===== src/rtl/avalon_master_mm_copy.sv =====
// Avalon-MM copy master: moves LENGTH 32-bit words from a source to a destination
// address, one read then one write per word, a single transaction in flight.
module avalon_master_mm_copy #(
   parameter int          LEN_W    = 16,
   parameter logic [31:0] ADDR_INC = 32'd4
) (
   input  logic             clock,
   input  logic             reset_n,
   input  logic             start,
   input  logic [31:0]      src_addr,
   input  logic [31:0]      dst_addr,
   input  logic [LEN_W-1:0] length,
   input  logic             abort,
   output logic             busy,
   output logic             done,
   output logic             aborted,
   output logic [LEN_W-1:0] word_count,
   output logic [31:0]      avm_address,
   output logic             avm_read,
   output logic             avm_write,
   output logic [31:0]      avm_writedata,
   input  logic [31:0]      avm_readdata,
   input  logic             avm_readdatavalid,
   input  logic             avm_waitrequest
);

   typedef enum logic [2:0] {
      S_IDLE    = 3'd0,
      S_RD_REQ  = 3'd1,
      S_RD_WAIT = 3'd2,
      S_WR_REQ  = 3'd3,
      S_DONE    = 3'd4
   } state_t;

   state_t           state_q, state_d;
   logic [31:0]      src_q, src_d, dst_q, dst_d, data_q, data_d;
   logic [LEN_W-1:0] len_q, len_d, cnt_q, cnt_d;
   logic             abort_pend_q, abort_pend_d, aborted_q, aborted_d;
   logic             done_q, done_d, busy_q, busy_d;
   logic             read_q, read_d, write_q, write_d;
   logic [31:0]      addr_q, addr_d, wdata_q, wdata_d;
   logic [LEN_W-1:0] cnt_inc_s;
   logic             in_job_s;

   assign cnt_inc_s = cnt_q + {{(LEN_W-1){1'b0}}, 1'b1};
   assign in_job_s  = (state_q == S_RD_REQ) || (state_q == S_RD_WAIT) || (state_q == S_WR_REQ);

   // Next-state and datapath decode; bus outputs are registered from the next state
   always_comb begin
      state_d      = state_q;
      src_d        = src_q;
      dst_d        = dst_q;
      data_d       = data_q;
      len_d        = len_q;
      cnt_d        = cnt_q;
      aborted_d    = aborted_q;
      abort_pend_d = abort_pend_q | (abort & in_job_s);
      case (state_q)
         S_IDLE: begin
            if (start) begin
               src_d     = src_addr;
               dst_d     = dst_addr;
               len_d     = length;
               cnt_d     = {LEN_W{1'b0}};
               aborted_d = 1'b0;
               state_d   = (length == {LEN_W{1'b0}}) ? S_DONE : S_RD_REQ;
            end else begin
               state_d = S_IDLE;
            end
         end
         S_RD_REQ: begin
            if (!avm_waitrequest) begin
               state_d = S_RD_WAIT;
            end else begin
               state_d = S_RD_REQ;
            end
         end
         S_RD_WAIT: begin
            if (avm_readdatavalid) begin
               data_d  = avm_readdata;
               state_d = S_WR_REQ;
            end else begin
               state_d = S_RD_WAIT;
            end
         end
         S_WR_REQ: begin
            if (!avm_waitrequest) begin
               cnt_d = cnt_inc_s;
               src_d = src_q + ADDR_INC;
               dst_d = dst_q + ADDR_INC;
               // an abort raised in the accepting cycle still stops at this boundary
               if ((cnt_inc_s == len_q) || abort_pend_q || abort) begin
                  state_d = S_DONE;
               end else begin
                  state_d = S_RD_REQ;
               end
            end else begin
               state_d = S_WR_REQ;
            end
         end
         S_DONE: begin
            aborted_d    = abort_pend_q;
            abort_pend_d = 1'b0;
            state_d      = S_IDLE;
         end
         default: begin
            state_d = S_IDLE;
         end
      endcase

      busy_d  = (state_d == S_RD_REQ) || (state_d == S_RD_WAIT) || (state_d == S_WR_REQ);
      read_d  = (state_d == S_RD_REQ);
      write_d = (state_d == S_WR_REQ);
      done_d  = (state_q == S_DONE);
      if (read_d) begin
         addr_d = src_d;
      end else if (write_d) begin
         addr_d = dst_d;
      end else begin
         addr_d = addr_q;
      end
      if (write_d) begin
         wdata_d = data_d;
      end else begin
         wdata_d = wdata_q;
      end
   end

   // State and output registers
   always_ff @(posedge clock or negedge reset_n) begin
      if (!reset_n) begin
         state_q      <= S_IDLE;
         src_q        <= 32'd0;
         dst_q        <= 32'd0;
         data_q       <= 32'd0;
         len_q        <= {LEN_W{1'b0}};
         cnt_q        <= {LEN_W{1'b0}};
         abort_pend_q <= 1'b0;
         aborted_q    <= 1'b0;
         done_q       <= 1'b0;
         busy_q       <= 1'b0;
         read_q       <= 1'b0;
         write_q      <= 1'b0;
         addr_q       <= 32'd0;
         wdata_q      <= 32'd0;
      end else begin
         state_q      <= state_d;
         src_q        <= src_d;
         dst_q        <= dst_d;
         data_q       <= data_d;
         len_q        <= len_d;
         cnt_q        <= cnt_d;
         abort_pend_q <= abort_pend_d;
         aborted_q    <= aborted_d;
         done_q       <= done_d;
         busy_q       <= busy_d;
         read_q       <= read_d;
         write_q      <= write_d;
         addr_q       <= addr_d;
         wdata_q      <= wdata_d;
      end
   end

   assign busy          = busy_q;
   assign done          = done_q;
   assign aborted       = aborted_q;
   assign word_count    = cnt_q;
   assign avm_address   = addr_q;
   assign avm_read      = read_q;
   assign avm_write     = write_q;
   assign avm_writedata = wdata_q;

endmodule


===== config.mk =====
export PLATFORM = asap7
export DESIGN_NAME = avalon_master_mm_copy
export DESIGN_NICKNAME = d
export VERILOG_FILES = /design/src/rtl/avalon_master_mm_copy.sv
export SDC_FILE = /design/constraint.sdc
export NUM_CORES = 1
export LEC_CHECK = 0
export BUFFER_PORTS_ARGS = -buffer_cell BUFx4_ASAP7_75t_R
export CAP_MARGIN = 20
export CORE_UTILIZATION = 45
export CORNER = WC
export CTS_CLUSTER_DIAMETER = 25
export DETAILED_ROUTE_END_ITERATION = 6
export PLACE_DENSITY = 0.82
export SLEW_MARGIN = 25
export SYNTH_ARGS = -nofsm -noshare
export SYNTH_HDL_FRONTEND = slang
export SYNTH_SLANG_ARGS = --single-unit
export TNS_END_PERCENT = 100

===== constraint.sdc =====
# times in ps, capacitances in fF
create_clock -name clock -period 590 [get_ports clock]
set_input_delay 118 -clock clock [delete_from_list [all_inputs] [get_ports clock]]
set_output_delay 118 -clock clock [all_outputs]
set_load 5 [all_outputs]

==> results of run 1 <==
-- kinds of logic after synthesis --
family,share of synthesized area (%)
flip-flops,47.1
XOR/XNOR,2.28
other,0.0270
AO/OA/AOI/OAI,22.2
buffers and inverters,8.67
AND/OR/NAND/NOR,19.7
-- stage by stage --
stage | TNS (ps) | total power [W]
finish | -858 | 0.00208
detailed placement | -1462 | 0.00177
floorplan | -1540 | 0.00154
CTS | -779 | 0.00209
global route | -1267 | 0.00216
global placement | -934 | 0.00175
-- cells in the mapped netlist (10+ instances only) --
| cell | number |
|---|---|
| DFFASRHQNx1 | 201 |
| INVx1 | 157 |
| AO21x1 | 149 |
| OA21x2 | 77 |
| BUFx2 | 73 |
| NAND2x1 | 58 |
| OR2x2 | 54 |
| OR3x1 | 50 |
| AND3x1 | 46 |
| NOR2x1 | 45 |
| AO32x1 | 30 |
| OR4x1 | 30 |
| AND2x2 | 26 |
| OAI21x1 | 22 |
| XNOR2x2 | 18 |
| AO22x1 | 15 |
| AND4x1 | 14 |
| AO221x1 | 11 |
| OA211x2 | 11 |
| AO21x2 | 10 |
| OR5x1 | 10 |
-- routing by layer --
metal / track usage, % / vias up / wire [um]
M2: 24.1 / 6937 / 1330
M6: 0 / 0 / 0
M3: 21.8 / 989 / 1900
M7: 0 / - / 0
M5: 3.15 / 2 / 187
M1: - / 4643 / -
M4: 2.98 / 170 / 507
-- flip-flops by register name, summed over array words and instances (netlist names) --
| name | count |
|---|---|
| avm_read | 1 |
| avm_write | 1 |
| dst_q | 32 |
| avm_address | 32 |
| state_q | 3 |
| busy | 1 |
| data_q | 32 |
| avm_writedata | 32 |
| done | 1 |
| word_count | 16 |
| len_q | 16 |
| src_q | 32 |
| aborted | 1 |
| abort_pend_q | 1 |
-- report_power, final --
part	internal, W	switching (W)	leakage (nW)
clock network	0.000194	0.000113	144
logic	0.000578	0.000591	1460
registers	0.000522	0.0000845	474
-- critical path: cells and delay by family (launching register included) --
kind / cells / cell delay [ps]
buffers and inverters: 2 / 78
AND/OR/NAND/NOR: 5 / 284
AO/OA/AOI/OAI: 3 / 127
flip-flops: 1 / 94
-- timing repair --
item / 4_1_cts / 5_1_grt
setup endpoints to repair: 34 / 34
gates resized for setup: 5 / 1
hold buffers: 1 / 0
setup buffers: 2 / 1
hold endpoints to repair: 1 / 0
pin swaps: 5 / 3
-- area by class of cell --
cell class / instances / area, um2 / area share [%]
timing repair buffer: 299 / 29.3 / 14.3
multi-input combinational: 715 / 72.2 / 35.2
sequential: 201 / 76.2 / 37.1
clock buffer: 47 / 7.67 / 3.74
tap: 138 / 4.02 / 1.96
inverter: 158 / 6.97 / 3.40
tie: 201 / 8.79 / 4.28
-- layout by cell type, fill, tap and decap left out, types with 6 or more instances in the layout --
cell type and n:
BUFx10 6, XNOR2x2 18, AO32x1 30, NAND2x1 58, OA21x2 77, OR4x1 30
AND3x1 46, AOI21x1 8, TIEHIx1 201, BUFx8 34, AND2x4 10, OR2x2 54
AO22x1 15, BUFx3 14, AO21x1 149, BUFx2 75, AO221x1 11, NOR3x1 8
BUFx6f 8, NOR2x1 45, OAI21x1 22, BUFx4 204, OR3x1 50, OA211x2 11
AO21x2 10, AND2x2 17, AND4x1 14, INVx1 156, OR5x1 10, DFFASRHQNx1 201
-- final timing paths --
kind | end | slack [ps] | cells past startpoint | start
max | avm_address[2]$_DFFE_PN0P_ | -33 | 10 | word_count[1]$_DFFE_PN0P_
max reg2reg | avm_address[2]$_DFFE_PN0P_ | -33 | 10 | word_count[1]$_DFFE_PN0P_
max in group asynchronous | avm_writedata[20]$_DFFE_PN0P_ | 383 | 3 | reset_n
min | avm_address[1]$_DFFE_PN0P_ | 18 | 2 | reset_n
min in group clock | len_q[5]$_DFFE_PN0P_ | 18 | 2 | length[5]
min reg2reg | avm_address[2]$_DFFE_PN0P_ | 85 | 1 | avm_address[2]$_DFFE_PN0P_
==> results.cfg, run 1 <==
[drt]
via_per_inst = 7.24
ant_nets = 0
drtIter0Drc = 295
finalWirelength_mm = 3.93
drc_errors = 0
wl_per_cell_um = 2.23
dr.pass1.iters = 4
detailroute.via_count = 12700

[worst_setup_path]
crit_path_cell_trace = OR4x1 -> BUFx3 -> OR4x1 -> OR3x1 -> OA211x2 -> AND5x1 -> AO21x2 -> BUFx12f -> OR3x1 -> OAI21x1
worstPathArrival_ps = 732
path_class = reg -> reg
cp_slowest_stage_delay_ps = 94
end_kind = register
start_kind = register
cp_slowest_cell = DFFASRHQNx1
cp.required_ps = 699
worstPathMaxFanout = 18

[final_layout]
finalNonFillerCells = 1759
fin_area_um2 = 205
n_fill_cell = 1727
fin_nets = 1720
num_antenna_cells = 0
syn2layout_area_growth_pct = 26.7
drive_above_1_share_pct = 34.2
fin_util_pct = 58.3

[floorplan]
core_area_um2 = 352
pin_count = 203
die-height_um = 21.0
rows = 69
initial_core_util_pct = 46.0
die_area_um2 = 440
die_w_um = 21.0

[synthesis]
synth_top_area_cell = DFFASRHQNx1
synth_area_per_cell_um2 = 0.140
yosys_warnings = 1
synth-seq-area-share_pct = 47.1
synth_area_um2 = 162
synth_cells = 1159
yosysUniqueCellTypes = 39
yosys-top-cells-area = DFFASRHQNx1, AO21x1, OA21x2
synth_seq_cells = 201
ys_dominant_reg_cell = DFFASRHQNx1
synth_top_area_share_pct = 47.1
synth-async-reset-ratio_pct = 100

[outcome]
violations = negative setup slack
status = finished with violations

[timing]
relSlewSlack_pct = 31.0
post-route-period-util_pct = 106
slew_violations = 0
finClkSkew_ps = 10.5
hold_viol = 0
setup_ws_ps = -32.8
max_clock_freq_ghz = 1.61
layout_min_cycle_time_ps = 623
whs_ps = 17.8
max_slew.worst_pin.slew_ps = 221
finalSetupViolations = 34
rsz0062_at_grt = true

[placement]
io_buffers = 202
pre_cts_slack_ps = -45.3
place_hpwl_mm = 2.92
dpl-instance-area_um2 = 197
placedCellCount = 1708
gp_congestion = 0.587

[power]
vdd_ir_drop_max_mv = 3.51
power.leakage_nw = 2080
p_per_area_nw_per_um2 = 10200

[clocking]
cts-htree-levels = 1
cts_tree = done
clock_latency_ps = 142
clockRootBuffer = BUFx4
cts_buffers = 26
cts_buffer_depth = 3
clkTransAtPathRegs_ps = 23
cts_sinks = 201

[grt]
grt-ovfl-total = 0
track_usage_pct = 10.6
grt_pass1_vias = 11700
grt_pass1_wl_mm = 6.02
grt_max_degree = 83

[hold_path]
hold_class = in -> async

[flow_run]
drv_cap = 0
Power figures use the tool's default switching activity.
==> run 2: changes to the inputs <==
Settings changed: TNS_END_PERCENT 100 to 5.
Clock period 590 ps to 499 ps, I/O delays scaled along.
==> run 2 against run 1 <==
The flow still finishes with violations (negative setup slack). Combinational power increased by 29%. Final cell count increased by 10%. Flip-flop and latch count unchanged. Non-clock buffer count increased by 186. Via count increased by 5.1%. Power increased by 21%. Clock skew increased by 1.0 ps. Worst hold slack got worse by 6.3 ps. Fmax increased by 0.96%. Largest power group unchanged.
==> results.cfg, run 2 (same netlist as run 1, synthesis figures left out) <==
[drt]
detailroute.via_count = 13400
wl_m2_mm = 1.36
via_per_inst = 6.91
dr_wl_m4_um = 551
ant_nets = 0
drtIter0Drc = 342
finalWirelength_mm = 4.13
drc_errors = 0
wl_m3_mm = 2.04
dr.pass1.iters = 6
wl_per_cell_um = 2.13

[worst_setup_path]
worstPathArrival_ps = 724
r2r_start = word_count[2]$_DFFE_PN0P_
path_class = reg -> reg
reg2reg_slack_ps = -118
cp.required_ps = 606
worstPathMaxFanout = 11
end_kind = register
start_kind = register
crit_path_cell_trace = OR4x1 -> BUFx6f -> OR4x1 -> OR3x1 -> OA211x2 -> AND5x1 -> AO21x2 -> BUFx6f -> AOI211x1 -> AO21x1
cp_slowest_cell = DFFASRHQNx1
cp_slowest_stage_delay_ps = 92
r2r_end = avm_address[26]$_DFFE_PN0P_
r2r_cells = 10

[hold_path]
min_to = dst_q[13]$_DFF_PN0_
worstHoldPathCells = 2
hold_class = in -> reg
hp-start = dst_addr[13]

[timing]
finClkSkew_ps = 11.5
post-route-period-util_pct = 124
slew_violations = 0
rsz0062_at_grt = true
finalSetupViolations = 46
max_clock_freq_ghz = 1.62
layout_min_cycle_time_ps = 617
max_slew.worst_pin.slew_ps = 183
hold_viol = 0
setup_ws_ps = -118
relSlewSlack_pct = 42.9

[clocking]
clock_latency_ps = 144
cts_buffers = 26
cts_buffer_depth = 3
cts-htree-levels = 1
clkTransAtPathRegs_ps = 23
clockRootBuffer = BUFx4
cts_tree = done
cts_sinks = 201

[final_layout]
fin_nets = 1906
final_common_cell = BUFx2
drive_above_1_share_pct = 41.1
final_cell_mix = BUFx2, BUFx4, DFFASRHQNx1, TIEHIx1, INVx1
syn2layout_area_growth_pct = 34.6
fin_area_um2 = 218
n_fill_cell = 1716
finalNonFillerCells = 1938
num_antenna_cells = 0

[grt]
track_usage_pct = 11.1
grt-ovfl-total = 0
grt_max_degree = 80
grt_pass1_wl_mm = 6.31
grt_pass1_vias = 12400

[placement]
dpl-instance-area_um2 = 207
io_buffers = 202
placedCellCount = 1842
gp_congestion = 0.603
place_hpwl_mm = 3.08

[flow_run]
drv_cap = 0

[floorplan]
pin_count = 203
die_area_um2 = 440
rows = 69
die-height_um = 21.0
core_area_um2 = 352
initial_core_util_pct = 46.0
die_w_um = 21.0

[power]
vdd_ir_drop_max_mv = 3.88
p_per_area_nw_per_um2 = 11600
power.leakage_nw = 2290

[outcome]
status = finished with violations
violations = negative setup slack
-- run 2: worst max-delay path: cells and delay by family, from the launching register on --
kind | cells | cell delay, ps
and+or+nand+nor | 4 | 234
AOI/OAI and AO/OA | 4 | 170
DFF | 1 | 92
buffers and inverters | 2 | 80
-- run 2: area by class of cell --
type	count	area, um2	area share, %
Inverter	158	7.00	3.21
Multi-Input combinational cell	715	72.0	33.0
Sequential cell	201	76.2	35.0
Clock buffer	38	6.08	2.79
Tie cell	201	8.79	4.03
Clock inverter	2	0.160	0.0736
Timing Repair Buffer	485	43.7	20.0
Tap cell	138	4.02	1.85
-- run 2: report_power, final --
group          leakage (nW)  switching, W  internal [W]
combinational          1700      0.000741      0.000767
sequential              474     0.0000849      0.000618
clock                   115      0.000132      0.000182
total                  2290      0.000958       0.00157
-- run 2: worst max path at each step --
stage / startpoint / to / slack, ps / cells past startpoint
finish: word_count[2]$_DFFE_PN0P_ / avm_address[26]$_DFFE_PN0P_ / -118 / 10
floorplan: word_count[1]$_DFFE_PN0P_ / avm_address[30]$_DFFE_PN0P_ / -147 / 12
global placement: word_count[1]$_DFFE_PN0P_ / avm_address[2]$_DFFE_PN0P_ / -117 / 10
global route: word_count[0]$_DFFE_PN0P_ / avm_address[12]$_DFFE_PN0P_ / -134 / 10
detailed placement: word_count[1]$_DFFE_PN0P_ / busy$_DFF_PN0_ / -122 / 10
CTS: word_count[0]$_DFFE_PN0P_ / avm_address[2]$_DFFE_PN0P_ / -123 / 10
-- run 2: what timing repair did --
action                                 4_1_cts  5_1_grt
setup endpoints to repair                   73       76
endpoints found under the hold margin      109       20
hold buffers                                36       17
pin swaps                                    8       35
gates resized for setup                     11        8
cloned                                       0        0
setup buffers                                0        3
-- run 2: routing by layer --
metal / global-route usage [%] / vias to the layer above
M1: - / 5007
M2: 25.3 / 7141
M3: 23.3 / 1062
M4: 2.84 / 177
M5: 2.77 / 2
M6: 0 / 2
M7: 0 / -
-- run 2: metrics by stage --
stage	total power [W]	util (%)	hold slack, ps	setup WS [ps]	TNS (ps)
floorplan	0.00180	-	71.6	-147	-5947
global placement	0.00217	58.8	86.8	-117	-6990
detailed placement	0.00220	58.8	85.8	-122	-7345
CTS	0.00252	61.4	0.00103	-123	-4031
global route	0.00262	61.9	1.48	-134	-4732
finish	0.00253	61.9	11.5	-118	-3874
==> run 3: changes to the inputs <==
Settings changed: PLACE_DENSITY 0.82 to 0.7.
==> run 3 against run 2 <==
The flow still finishes with violations (negative setup slack). Clock power decreased by 2%. Worst hold slack gained 0.31 ps. First-iteration DRC count shrank 23%. Routed wire length is 1.0% lower. Power grew 0.21%. Sequential power about the same. Utilization decreased by 0.058 points. Flip-flop and latch count unchanged. Die area unchanged. Final cell count decreased by 0.21%. Combinational power hardly changed.
==> results.cfg, run 3 (same netlist as run 1, synthesis figures left out) <==
[outcome]
status = finished with violations
violations = negative setup slack

[worst_setup_path]
end_kind = register
r2r_end = avm_address[2]$_DFFE_PN0P_
crit_path_cell_trace = OR4x1 -> BUFx3 -> OR4x1 -> OR3x1 -> OA211x2 -> AND5x1 -> AO21x2 -> BUFx6f -> OR3x1 -> OAI21x1
r2r_start = word_count[1]$_DFFE_PN0P_
cp_top_family = simple AND/OR/NAND/NOR gates
path_class = reg -> reg
path_buf_inv = 2
r2r_cells = 10
cp_slowest_stage_delay_ps = 92
worstPathArrival_ps = 725
endpoint = avm_address[2]$_DFFE_PN0P_
start_kind = register
cp.required_ps = 602
setup.worst_path.start = word_count[1]$_DFFE_PN0P_
reg2reg_slack_ps = -122
crit_cells = 10
cp_slowest_cell = DFFASRHQNx1
worstPathMaxFanout = 6

[drt]
via_per_inst = 6.94
drtIter0Drc = 264
detailroute.via_count = 13400
wl_per_cell_um = 2.11
drc_errors = 0
wl_m3_mm = 1.93
finalWirelength_mm = 4.09
dr_wl_m4_um = 533
wl_m2_mm = 1.46
ant_nets = 0
dr.pass1.iters = 4

[power]
power.leakage_nw = 2290
vdd_ir_drop_max_mv = 3.88
p_per_area_nw_per_um2 = 11600

[clocking]
cts_sinks = 201
cts-htree-levels = 1
cts_buffers = 25
clockRootBuffer = BUFx4
clkTransAtPathRegs_ps = 24
clock_latency_ps = 142
cts_buffer_depth = 3
cts_tree = done

[grt]
grt-ovfl-total = 0
grt_pass1_wl_mm = 6.23
grt_pass1_vias = 12100
track_usage_pct = 11.0
grt_max_degree = 49

[floorplan]
initial_core_util_pct = 46.0
rows = 69
die_area_um2 = 440
pin_count = 203
die-height_um = 21.0
die_w_um = 21.0
core_area_um2 = 352

[timing]
finClkSkew_ps = 11.0
slew_violations = 0
rsz0062_at_grt = true
max_clock_freq_ghz = 1.61
setup_ws_ps = -122
max_slew.worst_pin.slew_ps = 194
setup_tns_ps = -4075
relSlewSlack_pct = 39.4
hold_viol = 0
finalSetupViolations = 38
layout_min_cycle_time_ps = 621
post-route-period-util_pct = 125
whs_ps = 11.8

[final_layout]
fin_area_um2 = 218
fin_util_pct = 61.8
syn2layout_area_growth_pct = 34.5
drive_above_1_share_pct = 40.9
fin_nets = 1903
num_antenna_cells = 0
final_cell_mix = BUFx2, BUFx4, DFFASRHQNx1, TIEHIx1, INVx1
final_common_cell = BUFx2

[placement]
dpl-instance-area_um2 = 207
place_hpwl_mm = 3.07
gp_congestion = 0.585
io_buffers = 202
pre_cts_slack_ps = -131

[flow_run]
drv_cap = 0

[hold_path]
hold_class = in -> reg
hp-start = dst_addr[27]
run 3: changes by cell type in the layout (fill, tap and decap cells not counted), sizes merged:
cell,previous run,this run
BUF,523,519
run 3: worst min-delay path by stage:
stage / endpoint / cells past startpoint / slack (ps)
after floorplan: abort_pend_q$_DFF_PN0_ / 0 / 72
after global placement: avm_address[2]$_DFFE_PN0P_ / 1 / 84
after detailed placement: avm_address[2]$_DFFE_PN0P_ / 1 / 85
after CTS: data_q[18]$_DFF_PN0_ / 2 / 0.1
after global routing: dst_q[27]$_DFF_PN0_ / 2 / 0.9
final: dst_q[27]$_DFF_PN0_ / 2 / 12
run 3: worst reg2reg max path, delay by kind of cell, from the launching register on:
family	cells	stage delay, ps
buffers and inverters	2	80
and+or+nand+nor	5	285
DFF	1	92
AOI/OAI and AO/OA	3	127
run 3: layer usage:
| layer | global-route usage (%) | part of all wire (%) | up-vias |
|---|---|---|---|
| M1 | - | - | 5000 |
| M2 | 26.4 | 36 | 7292 |
| M3 | 21.7 | 47 | 972 |
| M4 | 3.18 | 13 | 155 |
| M5 | 2.88 | 3.9 | 0 |
| M6 | 0 | 0 | 0 |
| M7 | 0 | 0 | - |
run 3: power breakdown:
| part | total, W | switching [W] | internal [W] |
|---|---|---|---|
| combinational | 0.00152 | 0.000744 | 0.000775 |
| sequential | 0.000703 | 0.0000848 | 0.000618 |
| clock | 0.000308 | 0.000129 | 0.000179 |
run 3: metrics by stage:
stage / total power (W) / std cells
after floorplan: 0.00180 / 1359
after global placement: 0.00219 / 1840
after detailed placement: 0.00220 / 1840
after CTS: 0.00253 / 1902
after global routing: 0.00263 / 1934
final: 0.00253 / 1934
run 3: timing repair:
action                                  in CTS  in global routing
setup buffers                                1                  2
endpoints found under the hold margin       81                 30
gates resized for setup                     12                 11
pin swaps                                   11                 19
hold buffers                                23                 30
endpoints found under the setup margin      70                 76
run 3: layout make-up:
class                           count  area [um2]
Clock buffer                       36        5.93
Clock inverter                      2       0.146
Fill cell                        1907         134
Inverter                          158        6.98
Multi-Input combinational cell    715        72.0
Sequential cell                   201        76.2
Tap cell                          138        4.02
Tie cell                          201        8.79
Timing Repair Buffer              483        43.7
